## src/rtl/alu_issue_queue.sv

```systemverilog
`default_nettype none
// ============================================================================
// Module   : alu_issue_queue
// Purpose  : Issue stage in front of the 16-bit SimpleALU. Buffers
//            {a, b, config} requests in a small FIFO with a valid/ready
//            handshake on both sides. The head entry is presented directly
//            on the ALU operand/opcode inputs, so producer and consumer
//            stalls are decoupled from each other.
// Ports    : CLK, ASYNCRESET         - clock, asynchronous active-high reset
//            in_valid/in_ready       - producer handshake
//            in_a, in_b, in_config   - request payload
//            a, b, out_config        - head entry, to ALU a/b/config
//            out_valid/out_ready     - consumer handshake
//            count                   - occupancy, 0..DEPTH
//            issued                  - completed pops, modulo 2^CNTW
// Notes    : The ALU opcode output is named out_config because "config"
//            is a reserved word in SystemVerilog.
// Revision : 1.0 - initial release
// ============================================================================
module alu_issue_queue #(
    parameter int WIDTH = 16,
    parameter int DEPTH = 4,
    parameter int CNTW  = 16
) (
    input  logic                     CLK,
    input  logic                     ASYNCRESET,
    input  logic                     in_valid,
    output logic                     in_ready,
    input  logic [WIDTH-1:0]         in_a,
    input  logic [WIDTH-1:0]         in_b,
    input  logic [1:0]               in_config,
    output logic [WIDTH-1:0]         a,
    output logic [WIDTH-1:0]         b,
    output logic [1:0]               out_config,
    output logic                     out_valid,
    input  logic                     out_ready,
    output logic [$clog2(DEPTH):0]   count,
    output logic [CNTW-1:0]          issued
);

    localparam int              PW         = $clog2(DEPTH);
    localparam int              CW         = PW + 1;
    localparam logic [CW-1:0]   C_FULL     = CW'(DEPTH);
    // Opcode 3 makes the ALU output zero while the queue is empty.
    localparam logic [1:0]      C_CFG_ZERO = 2'b11;

    // Payload storage; deliberately not reset.
    logic [WIDTH-1:0] r_mem_a   [DEPTH];
    logic [WIDTH-1:0] r_mem_b   [DEPTH];
    logic [1:0]       r_mem_cfg [DEPTH];

    logic [PW-1:0]    r_wr_ptr;
    logic [PW-1:0]    r_rd_ptr;
    logic [CW-1:0]    r_count;
    logic [CNTW-1:0]  r_issued;

    logic             w_nonempty;
    logic             w_can_accept;
    logic             w_push;
    logic             w_pop;

    assign w_nonempty   = (r_count != '0);
    // in_ready depends only on the registered count, so a pop in the same
    // cycle cannot re-open a full queue (no pass-through).
    assign w_can_accept = ~ASYNCRESET & (r_count != C_FULL);
    assign w_push       = in_valid & w_can_accept;
    assign w_pop        = out_ready & w_nonempty;

    // Pointers, occupancy and issue counter.
    always_ff @(posedge CLK or posedge ASYNCRESET) begin
        if (ASYNCRESET) begin
            r_wr_ptr <= '0;
            r_rd_ptr <= '0;
            r_count  <= '0;
            r_issued <= '0;
        end else begin
            if (w_push) begin
                r_wr_ptr <= r_wr_ptr + PW'(1);
            end
            if (w_pop) begin
                r_rd_ptr <= r_rd_ptr + PW'(1);
                r_issued <= r_issued + CNTW'(1);
            end
            case ({w_push, w_pop})
                2'b10:   r_count <= r_count + CW'(1);
                2'b01:   r_count <= r_count - CW'(1);
                default: r_count <= r_count;
            endcase
        end
    end

    // Payload write port.
    always_ff @(posedge CLK) begin
        if (w_push) begin
            r_mem_a[r_wr_ptr]   <= in_a;
            r_mem_b[r_wr_ptr]   <= in_b;
            r_mem_cfg[r_wr_ptr] <= in_config;
        end
    end

    // Head presentation: registered entry when non-empty, ALU-zeroing
    // pattern otherwise. r_count clears asynchronously, so this also covers
    // the reset window without a clock edge.
    assign a          = w_nonempty ? r_mem_a[r_rd_ptr]   : '0;
    assign b          = w_nonempty ? r_mem_b[r_rd_ptr]   : '0;
    assign out_config = w_nonempty ? r_mem_cfg[r_rd_ptr] : C_CFG_ZERO;

    assign out_valid  = w_nonempty;
    assign in_ready   = w_can_accept;
    assign count      = r_count;
    assign issued     = r_issued;

endmodule
`default_nettype wire

```

## config.mk

```make
export PLATFORM = ihp-sg13g2
export DESIGN_NAME = alu_issue_queue
export DESIGN_NICKNAME = d
export VERILOG_FILES = /design/src/rtl/alu_issue_queue.sv
export SDC_FILE = /design/constraint.sdc
export NUM_CORES = 1
export LEC_CHECK = 0
export BUFFER_PORTS_ARGS = -buffer_cell sg13g2_buf_2
export CAP_MARGIN = 20
export CORE_MARGIN = 20
export CORE_UTILIZATION = 52
export DETAILED_ROUTE_END_ITERATION = 6
export GPL_TIMING_DRIVEN = 0
export PLACE_DENSITY_LB_ADDON = 0.1
export SETUP_SLACK_MARGIN = 0.5
export SLEW_MARGIN = 5
export SYNTH_ARGS = -nofsm -noshare
export SYNTH_HDL_FRONTEND = slang
export SYNTH_SLANG_ARGS = --single-unit
```

## constraint.sdc

```tcl
create_clock -name CLK -period 1.2 [get_ports CLK]
set_clock_uncertainty 0.1 [all_clocks]
set_input_delay 0.24 -clock CLK [delete_from_list [all_inputs] [get_ports CLK]]
set_output_delay 0.24 -clock CLK [all_outputs]
set_load 0.03 [all_outputs]
```

# ---- Yosys cells after proc, flatten, opt, wreduce, memory -nomap -nowiden
# Memory sizes are Yosys's and may differ from the RTL's.
# Index checks and enable logic that the tools add are counted.
dict set report classes {
  n_addsub 5
  eq_ne 3
  n_mux 6
  bitwise 4
  reduce_logical 2
}
# op count
set ops {}
lappend ops {{$mux W16} 2}
lappend ops {{$add A16 B1 Y16 const B} 1}
lappend ops {{$pmux W3 S2} 1}
lappend ops {{$add A2 B1 Y2 const B} 2}
lappend ops {{$add A3 B1 Y3 const B} 1}
lappend ops {{$and A1 B1 Y1} 3}
lappend ops {{$ne A3 B3 Y1 const B} 1}
lappend ops {{$reduce_bool A3 Y1} 1}
lappend ops {{$sub A3 B1 Y3 const B} 1}
lappend ops {{$eq A2 B1 Y1 const B} 1}
lappend ops {{$eq A2 B2 Y1 const B} 1}
lappend ops {{$mux W1} 2}
lappend ops {{$mux W2} 1}
lappend ops {{$reduce_bool A2 Y1} 1}
lappend ops {{$not A1 Y1} 1}
dict set report word_totals {
  ff_bits 23
  ramBits 136
  out_inout_bits 55
  elab_cells 27
  n_memories 3
}
# memory depth word_bits read_ports rd_clocked_by_memory_dff wr line_no
set memory_table {}
lappend memory_table {r_mem_a 4 16 1 0 1 48} ;# logic [WIDTH-1:0] r_mem_a [DEPTH];
lappend memory_table {r_mem_b 4 16 1 0 1 49} ;# logic [WIDTH-1:0] r_mem_b [DEPTH];
lappend memory_table {r_mem_cfg 4 2 1 0 1 50} ;# logic [1:0] r_mem_cfg [DEPTH];

# ---- Depth between registers and ports, before layout
# Gate-level depths: netlist (run 1).
dict set report logic_depth {
  word_depth 5
  depth_mapped 7
  depth_no_buf 4
}

# ---- Worst setup path after synthesis (run 1)
# OpenSTA, ideal clock, no wires.
dict set report synth_timing {
  path_kind {register -> output}
  start {register r_count[0], in the netlist count[0]}
  end {output a[10]}
  arrival_ns 0.975
  required_time_ns 0.860
  path_slack_ns -0.115
  path_stages_with_launch 6
  n_path_buf 3
  path_cell_list {dfrbpq_1 -> buf_8 -> nor3_1 -> buf_4 -> buf_1 -> nor2b_1}
}
dict set report synth_via {
  elab_chain_cells 2
}
# element line_no
set synth_rtl {}
lappend synth_rtl {{start, declared} 54} ;# logic [CW-1:0] r_count;
lappend synth_rtl {{start signal, assigned} 85} ;# 2'b10: r_count <= r_count + CW'(1);
lappend synth_rtl {{start signal, assigned} 86} ;# 2'b01: r_count <= r_count - CW'(1);
lappend synth_rtl {{start signal, assigned} 87} ;# default: r_count <= r_count;
lappend synth_rtl {{$reduce_bool A3 Y1} 62} ;# assign w_nonempty = (r_count != '0);
lappend synth_rtl {{$mux W16} 104} ;# assign a = w_nonempty ? r_mem_a[r_rd_ptr] : '0;
lappend synth_rtl {{end, declared} 32} ;# output logic [WIDTH-1:0] a,
# No other way between the ends.

# ---- Final worst setup path (run 1)
dict set report layout_timing {
  start {register r_rd_ptr[0]}
  end {output a[4]}
}
dict set report layout_via {
  elab_chain_cells 2
}
# element line_no
set layout_rtl {}
lappend layout_rtl {{start, declared} 53} ;# logic [PW-1:0] r_rd_ptr;
lappend layout_rtl {{start signal, assigned} 81} ;# r_rd_ptr <= r_rd_ptr + PW'(1);
lappend layout_rtl {{$mem_v2 Z4 W16} n/a}
lappend layout_rtl {{$mux W16} 104}
# No other way between the ends.

==> flow_summary.toml, run 1 <==
[outcome]
outcome = "finished with violations"
violations = "max-fanout violations, negative setup slack"

[sta]
timing.final.crit_share = 1.41
drv_fanout = 1
fin_hold_ws_ns = 0.0956
tightest_slew_ns = 0.311
hold_viol = 0
finalSetupViolations = 185
fmax_mhz = 592
max-slew-margin-rel = 0.876
min_period_ns = 1.69
final_max_slew_viol_count = 0
fin_ws_ns = -0.489
tns_ns = -69.76
rsz0062_at_grt = "true"

[floorplanning]
fp.dieH_um = 199
tap_cells = 0
die_area_mm2 = 0.0396
initial_utilization = 0.535
ios = 93
row_count = 41
core-area_mm2 = 0.0246
die_w_um = 199

[critical_path]
max_stage_delay_ns = 0.27
cp_slowest_cell = "mux4_1"
critPathMaxFanout = 6
ff2ff_path_depth = 13
startpoint_type = "flip-flop"
arrival_ns = 1.35
r2r-end = "r_mem_b[3][7]"
crit_family = "buffers and inverters"
path_cells = "buf_8 > buf_16 > buf_16 > buf_1 > mux4_1 > nor2b_2 > buf_8"
crit_buf_inv = 5
reg2reg_slack_ns = -0.48
critPathKind = "flip-flop to primary output"
cp-end-kind = "primary output"
r2r_start = "count[2]"
crit_required_ns = 0.86

[layout]
fillerInstances = 658
nets = 936
diodes = 0
layout-drive-gt1-share = 0.358
fin_util = 0.860
multiInputGateArea_mm2 = 0.00501
seqCellArea_mm2 = 0.00782
syn_to_final_growth_pct = 60.9

[placed_design]
place.gp.congestion = 0.514
hpwl_um = 17500
port_buffers = 92

[clock_network]
cts_tree = "done"
clock_latency_ns = 0.38
cts.reportedPaths.clkPinSlew_ns = 0.03
cts_buffers = 49
cts-root-buf = "buf_8"
cts_buffer_depth = 3
clkSinkCount = 159
htree_levels = 5

[global_routing]
grt_max_degree = 17
grt-ovfl-total = 0
antenna_found_initial = 0
first_global_vias = 5134
track_usage = 0.0865
grt_pass1_wl_um = 38200
grt_util_metal3 = 0.131
grt_use_metal2 = 0.226
grt.busiest_layer = "Metal2"
metal4_usage = 0

[min_path]
min-delay-start = "out_ready"
hold_path.class = "primary input to flip-flop"
whs_path_depth = 3
min_to = "count[1]"

[flow_run]
max_cap_viol_count = 0

[routing]
drt_first_pass_iters = 4
drt-initial-drc-count = 375
routed_wl_um = 33200
drc = 0
vias = 5350
ant_nets = 0
wl_per_cell_um = 36.9
vias_per_cell = 5.95

[pwr]
power_w = 0.0303
ir_worst_vdd_uv = 14000
power.density_mw_per_mm2 = 1430
leakage_nw = 501

[logic_synthesis]
avgSynthCellArea_um2 = 28.4
ys_seq_elements = 159
synth_warnings = 1
netlist-cell-type-count = 28
yosysSeqAreaShare = 0.592
netlist_instances = 464
syn-cell-area_mm2 = 0.0132
[cell usage in the layout (no fill, tap or decap), drive strengths merged, types with 6 or more instances in the layout]
cell type,count
xor2,6
nand3,6
xnor2,16
dfrbpq,159
nor2b,34
buf,296
nand4,6
nand2,7
tiehi,136
mux4,34
dlygate4sd3,34
mux2,137
[how the worst max path moves through the flow]
| stage | start | end | slack, ns | cells past startpoint |
|---|---|---|---|---|
| finish | r_rd_ptr[0] | a[4] | -0.49 | 7 |
| CTS | r_rd_ptr[0] | a[11] | -0.46 | 7 |
| floorplan | count[2] | issued[15] | 0.02 | 6 |
| global route | count[2] | r_mem_b[3][7] | -0.56 | 13 |
| detailed placement | r_rd_ptr[0] | b[7] | -0.90 | 7 |
| global placement | r_rd_ptr[1] | b[7] | -0.25 | 5 |
[layout make-up]
type                       instances  area share
tie                              136      0.0466
multi-input combinational        270       0.237
clock inverter                     1    0.000257
sequential                       159       0.370
buffer                            31      0.0495
inverter                           3     0.00163
clock buffer                      51      0.0717
timing repair buffer             248       0.224
[where the power goes]
group          switching (W)  total, W  internal, W
clock                0.00187   0.00585      0.00397
sequential           0.00109    0.0117       0.0106
combinational        0.00456    0.0128      0.00824
[sequential cells by signal, summed over array words and instances (netlist names)]
signal and count:
r_mem_cfg 8, issued 16, r_rd_ptr 2, r_wr_ptr 2, r_mem_b 64, count 3, r_mem_a 64
[layer usage]
metal	wire (um)	part of all wire
Metal2	19200	0.58
Metal4	1690	0.051
Metal3	12200	0.37
Metal5	0	0
[timing repair]
| item | CTS | global route |
|---|---|---|
| setup buffers | 27 | 68 |
| pin swaps | 18 | 15 |
| setup endpoints to repair | 227 | 227 |
| hold endpoints to repair | 133 | 0 |
| hold buffers | 34 | 0 |
| resized for setup | 172 | 150 |
[metrics by stage]
stage	setup slack, ns	area [um^2]	std cells
after floorplan	0.0169	14700	599
after global placement	-0.253	15500	691
after detailed placement	-0.897	15700	718
after CTS	-0.457	19400	831
after global routing	-0.556	21200	899
final	-0.489	21200	899
[synth_stat cells]
cell,n,area share
nor4_2,1,0.0017
nand2_1,7,0.0039
mux2_1,137,0.19
nand3b_1,1,0.00096
nor2_1,3,0.0017
buf_4,6,0.0066
nor2_2,1,0.00083
and4_1,1,0.0011
or2_1,2,0.0014
and2_1,3,0.0021
buf_1,6,0.0033
nand2b_1,2,0.0014
a21oi_2,1,0.0011
buf_8,15,0.027
nand3_1,6,0.0041
nor3_1,3,0.0021
tiehi,1,0.00055
a21oi_1,4,0.0028
xnor2_1,16,0.018
buf_2,4,0.0028
nand4_1,6,0.0050
inv_1,3,0.0012
xor2_1,6,0.0066
nor4_1,1,0.00083
nor2b_1,34,0.023
dfrbpq_1,159,0.59
a221oi_1,1,0.0011
mux4_1,34,0.098
[worst register-to-register path: stages, from the launching register on]
cell	delay, ns
dfrbpq_2	0.20
buf_8	0.09
buf_8	0.07
buf_8	0.07
buf_16	0.07
buf_16	0.07
a21oi_2	0.10
buf_2	0.11
buf_1	0.07
nand3_1	0.14
buf_8	0.15
buf_16	0.09
buf_1	0.07
mux2_1	0.15
[kinds of logic after synthesis]
group / count (synthesis) / synth area share
AND/OR/NAND/NOR: 71 / 0.0503
buffers and inverters: 34 / 0.0408
other: 1 / 0.000551
XOR/XNOR: 22 / 0.0243
flip-flops: 159 / 0.592
multiplexers: 171 / 0.287
AO/OA/AOI/OAI: 6 / 0.00496
No activity file was read; power rests on OpenSTA's default activity.
==> run 2, diff against run 1 <==
--- a/config.mk
+++ b/config.mk
@@ -5,6 +5,7 @@
 export SDC_FILE = /design/constraint.sdc
 export NUM_CORES = 1
 export LEC_CHECK = 0
+export ABC_AREA = 0
 export BUFFER_PORTS_ARGS = -buffer_cell sg13g2_buf_2
 export CAP_MARGIN = 20
 export CORE_MARGIN = 20
@@ -12,7 +13,6 @@
 export DETAILED_ROUTE_END_ITERATION = 6
 export GPL_TIMING_DRIVEN = 0
 export PLACE_DENSITY_LB_ADDON = 0.1
-export SETUP_SLACK_MARGIN = 0.5
 export SLEW_MARGIN = 5
 export SYNTH_ARGS = -nofsm -noshare
 export SYNTH_HDL_FRONTEND = slang
==> flow_summary.toml, run 2 (same netlist as run 1, synthesis figures left out) <==
[outcome]
outcome = "finished with violations"
violations = "max-fanout violations, negative setup slack"

[sta]
rsz0062_at_grt = "true"
fin_hold_ws_ns = 0.0786
finalSetupViolations = 177
min_period_ns = 1.61
fmax_mhz = 620
drv_fanout = 1
fin_ws_ns = -0.413
timing.final.crit_share = 1.34
max-slew-margin-rel = 0.895
tightest_slew_ns = 0.262
final_max_slew_viol_count = 0
hold_viol = 0

[clock_network]
htree_levels = 5
clock_latency_ns = 0.37
cts_tree = "done"
cts.reportedPaths.clkPinSlew_ns = 0.03
cts_buffer_depth = 3
clkSinkCount = 159
cts_buffers = 49
cts-root-buf = "buf_8"

[global_routing]
antenna_found_initial = 0
track_usage = 0.0839
grt-ovfl-total = 0
grt_max_degree = 17
first_global_vias = 5186
grt_pass1_wl_um = 37600

[layout]
fin_util = 0.823
mostFrequentLayoutCell = "dfrbpq_1"
fillerInstances = 745
layout-drive-gt1-share = 0.319
syn_to_final_growth_pct = 54.1
seqCellArea_mm2 = 0.00780
multiInputGateArea_mm2 = 0.00499
final_cell_mix = "dfrbpq_1, mux2_1, tiehi"
diodes = 0
nets = 902

[routing]
drt_first_pass_iters = 4
vias_per_cell = 5.69
routed_wl_um = 28200
drc = 0
drt-initial-drc-count = 212
wl_per_cell_um = 32.6
vias = 4916
ant_nets = 0

[min_path]
whs_path_depth = 3
min_to = "count[1]"
min-delay-start = "out_ready"
hold_path.class = "primary input to flip-flop"

[critical_path]
crit_buf_inv = 4
ff2ff_path_depth = 10
reg2reg_slack_ns = -0.25
startpoint_type = "flip-flop"
crit_family = "buffers and inverters"
cp-end-kind = "primary output"
path_cells = "buf_16 > buf_1 > buf_8 > mux4_1 > nor2b_2 > buf_8"
r2r-end = "r_mem_b[3][9]"
max_stage_delay_ns = 0.21
crit_required_ns = 0.86
cp_slowest_cell = "dfrbpq_2"
critPathKind = "flip-flop to primary output"
arrival_ns = 1.27
path_common_cell = "buf_8"
r2r_start = "count[1]"
critPathMaxFanout = 5

[floorplanning]
ios = 93
tap_cells = 0
core-area_mm2 = 0.0246
initial_utilization = 0.535
fp.dieH_um = 199
die_w_um = 199
row_count = 41
die_area_mm2 = 0.0396

[pwr]
power_w = 0.0293
power.density_mw_per_mm2 = 1440
leakage_nw = 524
ir_worst_vdd_uv = 18000

[placed_design]
port_buffers = 92
place.gp.congestion = 0.499
hpwl_um = 17100

[flow_run]
max_cap_viol_count = 0
-- run 2: cell types whose count changed in the layout (fill, tap and decap cells not counted), sizes merged --
| cell | previous run | this run |
|---|---|---|
| buf | 296 | 261 |
-- run 2: final cells by class --
class	count	share of cell area
Clock buffer	50	0.0745
Sequential cell	159	0.385
Buffer	27	0.0503
Timing Repair Buffer	218	0.194
Clock inverter	1	0.000268
Multi-Input combinational cell	270	0.246
Inverter	3	0.000895
Tie cell	136	0.0487
-- run 2: report_power, final --
group	switching (W)	internal (W)	total, W
Clock	0.00183	0.00396	0.00579
Sequential	0.00102	0.0106	0.0116
Combinational	0.00421	0.00766	0.0119
-- run 2: how the worst max path moves through the flow --
| stage | end | depth (start not counted) | slack (ns) | startpoint |
|---|---|---|---|---|
| after floorplan | a[10] | 4 | -0.05 | r_rd_ptr[0] |
| after global placement | a[12] | 5 | -0.27 | r_rd_ptr[0] |
| after detailed placement | b[0] | 7 | -0.87 | r_rd_ptr[0] |
| after CTS | b[14] | 7 | -0.46 | r_rd_ptr[0] |
| after global routing | b[9] | 6 | -0.47 | r_rd_ptr[0] |
| final | a[0] | 6 | -0.41 | r_rd_ptr[0] |
-- run 2: metal layers --
metal   part of all wire  up-vias  routed length, um  track usage
Metal2              0.59     2339              16600        0.215
Metal4             0.013        0                355            0
Metal1                 -     2517                  -            -
Metal3              0.40       60              11200        0.130
Metal5                 0        -                  0            0
-- run 2: per-stage QoR --
stage          area [um^2]  worst slack [ns]  std cells  TNS [ns]
6_report             20300            -0.413        864    -34.28
5_1_grt              20300            -0.468        864    -44.07
4_1_cts              19100            -0.456        821    -22.38
3_5_place_dp         15300            -0.871        718    -67.12
3_3_place_gp         15100            -0.270        691    -23.81
2_1_floorplan        14300           -0.0470        599     -1.04
-- run 2: worst min-delay path, stage by stage --
cell and delay [ns]:
buf_2 0.09, a221oi_1 0.09, a21oi_1 0.05
-- run 2: what timing repair did --
item / 4_1_cts / 5_1_grt
setup endpoints to repair: 170 / 171
hold buffers: 34 / 0
endpoints found under the hold margin: 134 / 0
pin swaps: 9 / 8
setup buffers: 20 / 49
gates resized for setup: 191 / 77
==> run 3, diff against run 2 <==
--- a/config.mk
+++ b/config.mk
@@ -12,7 +12,7 @@
 export CORE_UTILIZATION = 52
 export DETAILED_ROUTE_END_ITERATION = 6
 export GPL_TIMING_DRIVEN = 0
-export PLACE_DENSITY_LB_ADDON = 0.1
+export PLACE_DENSITY_LB_ADDON = 0.3
 export SLEW_MARGIN = 5
 export SYNTH_ARGS = -nofsm -noshare
 export SYNTH_HDL_FRONTEND = slang
==> flow_summary.toml, run 3 (same netlist as run 1, synthesis figures left out) <==
[outcome]
outcome = "finished with violations"
violations = "max-fanout violations, negative setup slack"

[pwr]
power.density_mw_per_mm2 = 1450
ir_worst_vdd_uv = 13400
leakage_nw = 524
power_w = 0.0298

[min_path]
whs_path_depth = 3
min_to = "count[1]"
min-delay-start = "out_ready"
hold_path.class = "primary input to flip-flop"

[floorplanning]
initial_utilization = 0.535
die_w_um = 199
tap_cells = 0
die_area_mm2 = 0.0396
fp.dieH_um = 199
ios = 93
row_count = 41
core-area_mm2 = 0.0246

[critical_path]
ff2ff_path_depth = 12
r2r_start = "count[1]"
cp-end-kind = "primary output"
path_common_cell = "buf_8"
startpoint_type = "flip-flop"
arrival_ns = 1.35
path_cells = "buf_16 > buf_1 > buf_8 > mux4_1 > nor2b_2 > buf_8"
r2r-end = "r_mem_a[2][0]"
max_stage_delay_ns = 0.25
critPathMaxFanout = 6
cp_slowest_cell = "mux4_1"
critPathKind = "flip-flop to primary output"
reg2reg_slack_ns = -0.35
crit_required_ns = 0.86

[sta]
drv_fanout = 1
tightest_slew_ns = 0.279
finalSetupViolations = 180
timing.final.crit_share = 1.41
hold_viol = 0
final_max_slew_viol_count = 0
fmax_mhz = 590
max-slew-margin-rel = 0.889
min_period_ns = 1.69
rsz0062_at_grt = "true"
fin_ws_ns = -0.495

[layout]
final_cell_mix = "dfrbpq_1, mux2_1, tiehi"
multiInputGateArea_mm2 = 0.00499
nets = 928
final_cell_count_no_fill = 891
diodes = 0
fin_util = 0.837
fin_area_mm2 = 0.0206
syn_to_final_growth_pct = 56.5
fillerInstances = 670
mostFrequentLayoutCell = "dfrbpq_1"
seqCellArea_mm2 = 0.00781
layout-drive-gt1-share = 0.327

[clock_network]
cts_buffer_depth = 3
clkSinkCount = 159
cts.reportedPaths.clkPinSlew_ns = 0.03
cts-root-buf = "buf_8"
htree_levels = 5
cts_tree = "done"
clock_latency_ns = 0.38
cts_buffers = 49

[routing]
vias = 5251
drt-initial-drc-count = 279
ant_nets = 0
wl_per_cell_um = 34.7
drc = 0
drt_first_pass_iters = 4
vias_per_cell = 5.89
routed_wl_um = 30900

[global_routing]
first_global_vias = 5451
track_usage = 0.0891
grt_pass1_wl_um = 39700
antenna_found_initial = 0
grt-ovfl-total = 0
grt_max_degree = 17

[placed_design]
dpl_cell_area_mm2 = 0.0153
pre_cts_slack_ns = -0.865
place_inst = 718
hpwl_um = 17400
place.gp.congestion = 0.506
port_buffers = 92

[flow_run]
max_cap_viol_count = 0
## run 3: routing by layer
metal / share of wire / routed length, um / global-route usage
Metal4: 0.020 / 633 / 0.00102
Metal5: 0.00068 / 21 / 0
Metal2: 0.60 / 18500 / 0.234
Metal3: 0.38 / 11700 / 0.133
## run 3: layout make-up
type / instances / area share
Clock buffer: 51 / 0.0737
Inverter: 3 / 0.00141
Buffer: 27 / 0.0470
Multi-Input combinational cell: 270 / 0.242
Sequential cell: 159 / 0.379
Tie cell: 136 / 0.0479
Clock inverter: 1 / 0.000264
Timing Repair Buffer: 244 / 0.209
## run 3: worst max path at each step
stage | startpoint | endpoint | slack [ns] | depth (start not counted)
floorplan | r_rd_ptr[0] | a[10] | -0.05 | 4
global placement | r_rd_ptr[0] | b[2] | -0.27 | 5
detailed placement | r_rd_ptr[0] | b[2] | -0.86 | 7
CTS | r_rd_ptr[0] | b[2] | -0.46 | 7
global route | r_rd_ptr[0] | a[3] | -0.54 | 6
finish | r_rd_ptr[0] | a[3] | -0.49 | 6
## run 3: metrics by stage
| stage | TNS [ns] | hold slack, ns |
|---|---|---|
| 2_1_floorplan | -1.04 | 0.191 |
| 3_3_place_gp | -23.62 | 0.169 |
| 3_5_place_dp | -69.27 | 0.194 |
| 4_1_cts | -26.85 | 0.0295 |
| 5_1_grt | -63.31 | 0.0323 |
| 6_report | -51.51 | 0.0497 |
## run 3: what timing repair did
item,in CTS,in global routing
hold endpoints to repair,132,0
pin swaps,13,20
gates resized for setup,206,76
setup buffers,35,66
hold buffers,34,0
setup endpoints to repair,169,186
## run 3: power by group
part | internal, W | total [W] | switching [W]
sequential | 0.0106 | 0.0117 | 0.00110
combinational | 0.00785 | 0.0123 | 0.00442
clock | 0.00397 | 0.00581 | 0.00184
total | 0.0224 | 0.0298 | 0.00736
## run 3: worst max-delay path: cells and delay by family (launching register included)
| family | cells | cell delay, ns |
|---|---|---|
| mux | 1 | 0.25 |
| simple gates | 1 | 0.17 |
| flops | 1 | 0.20 |
| buf+inv | 4 | 0.35 |
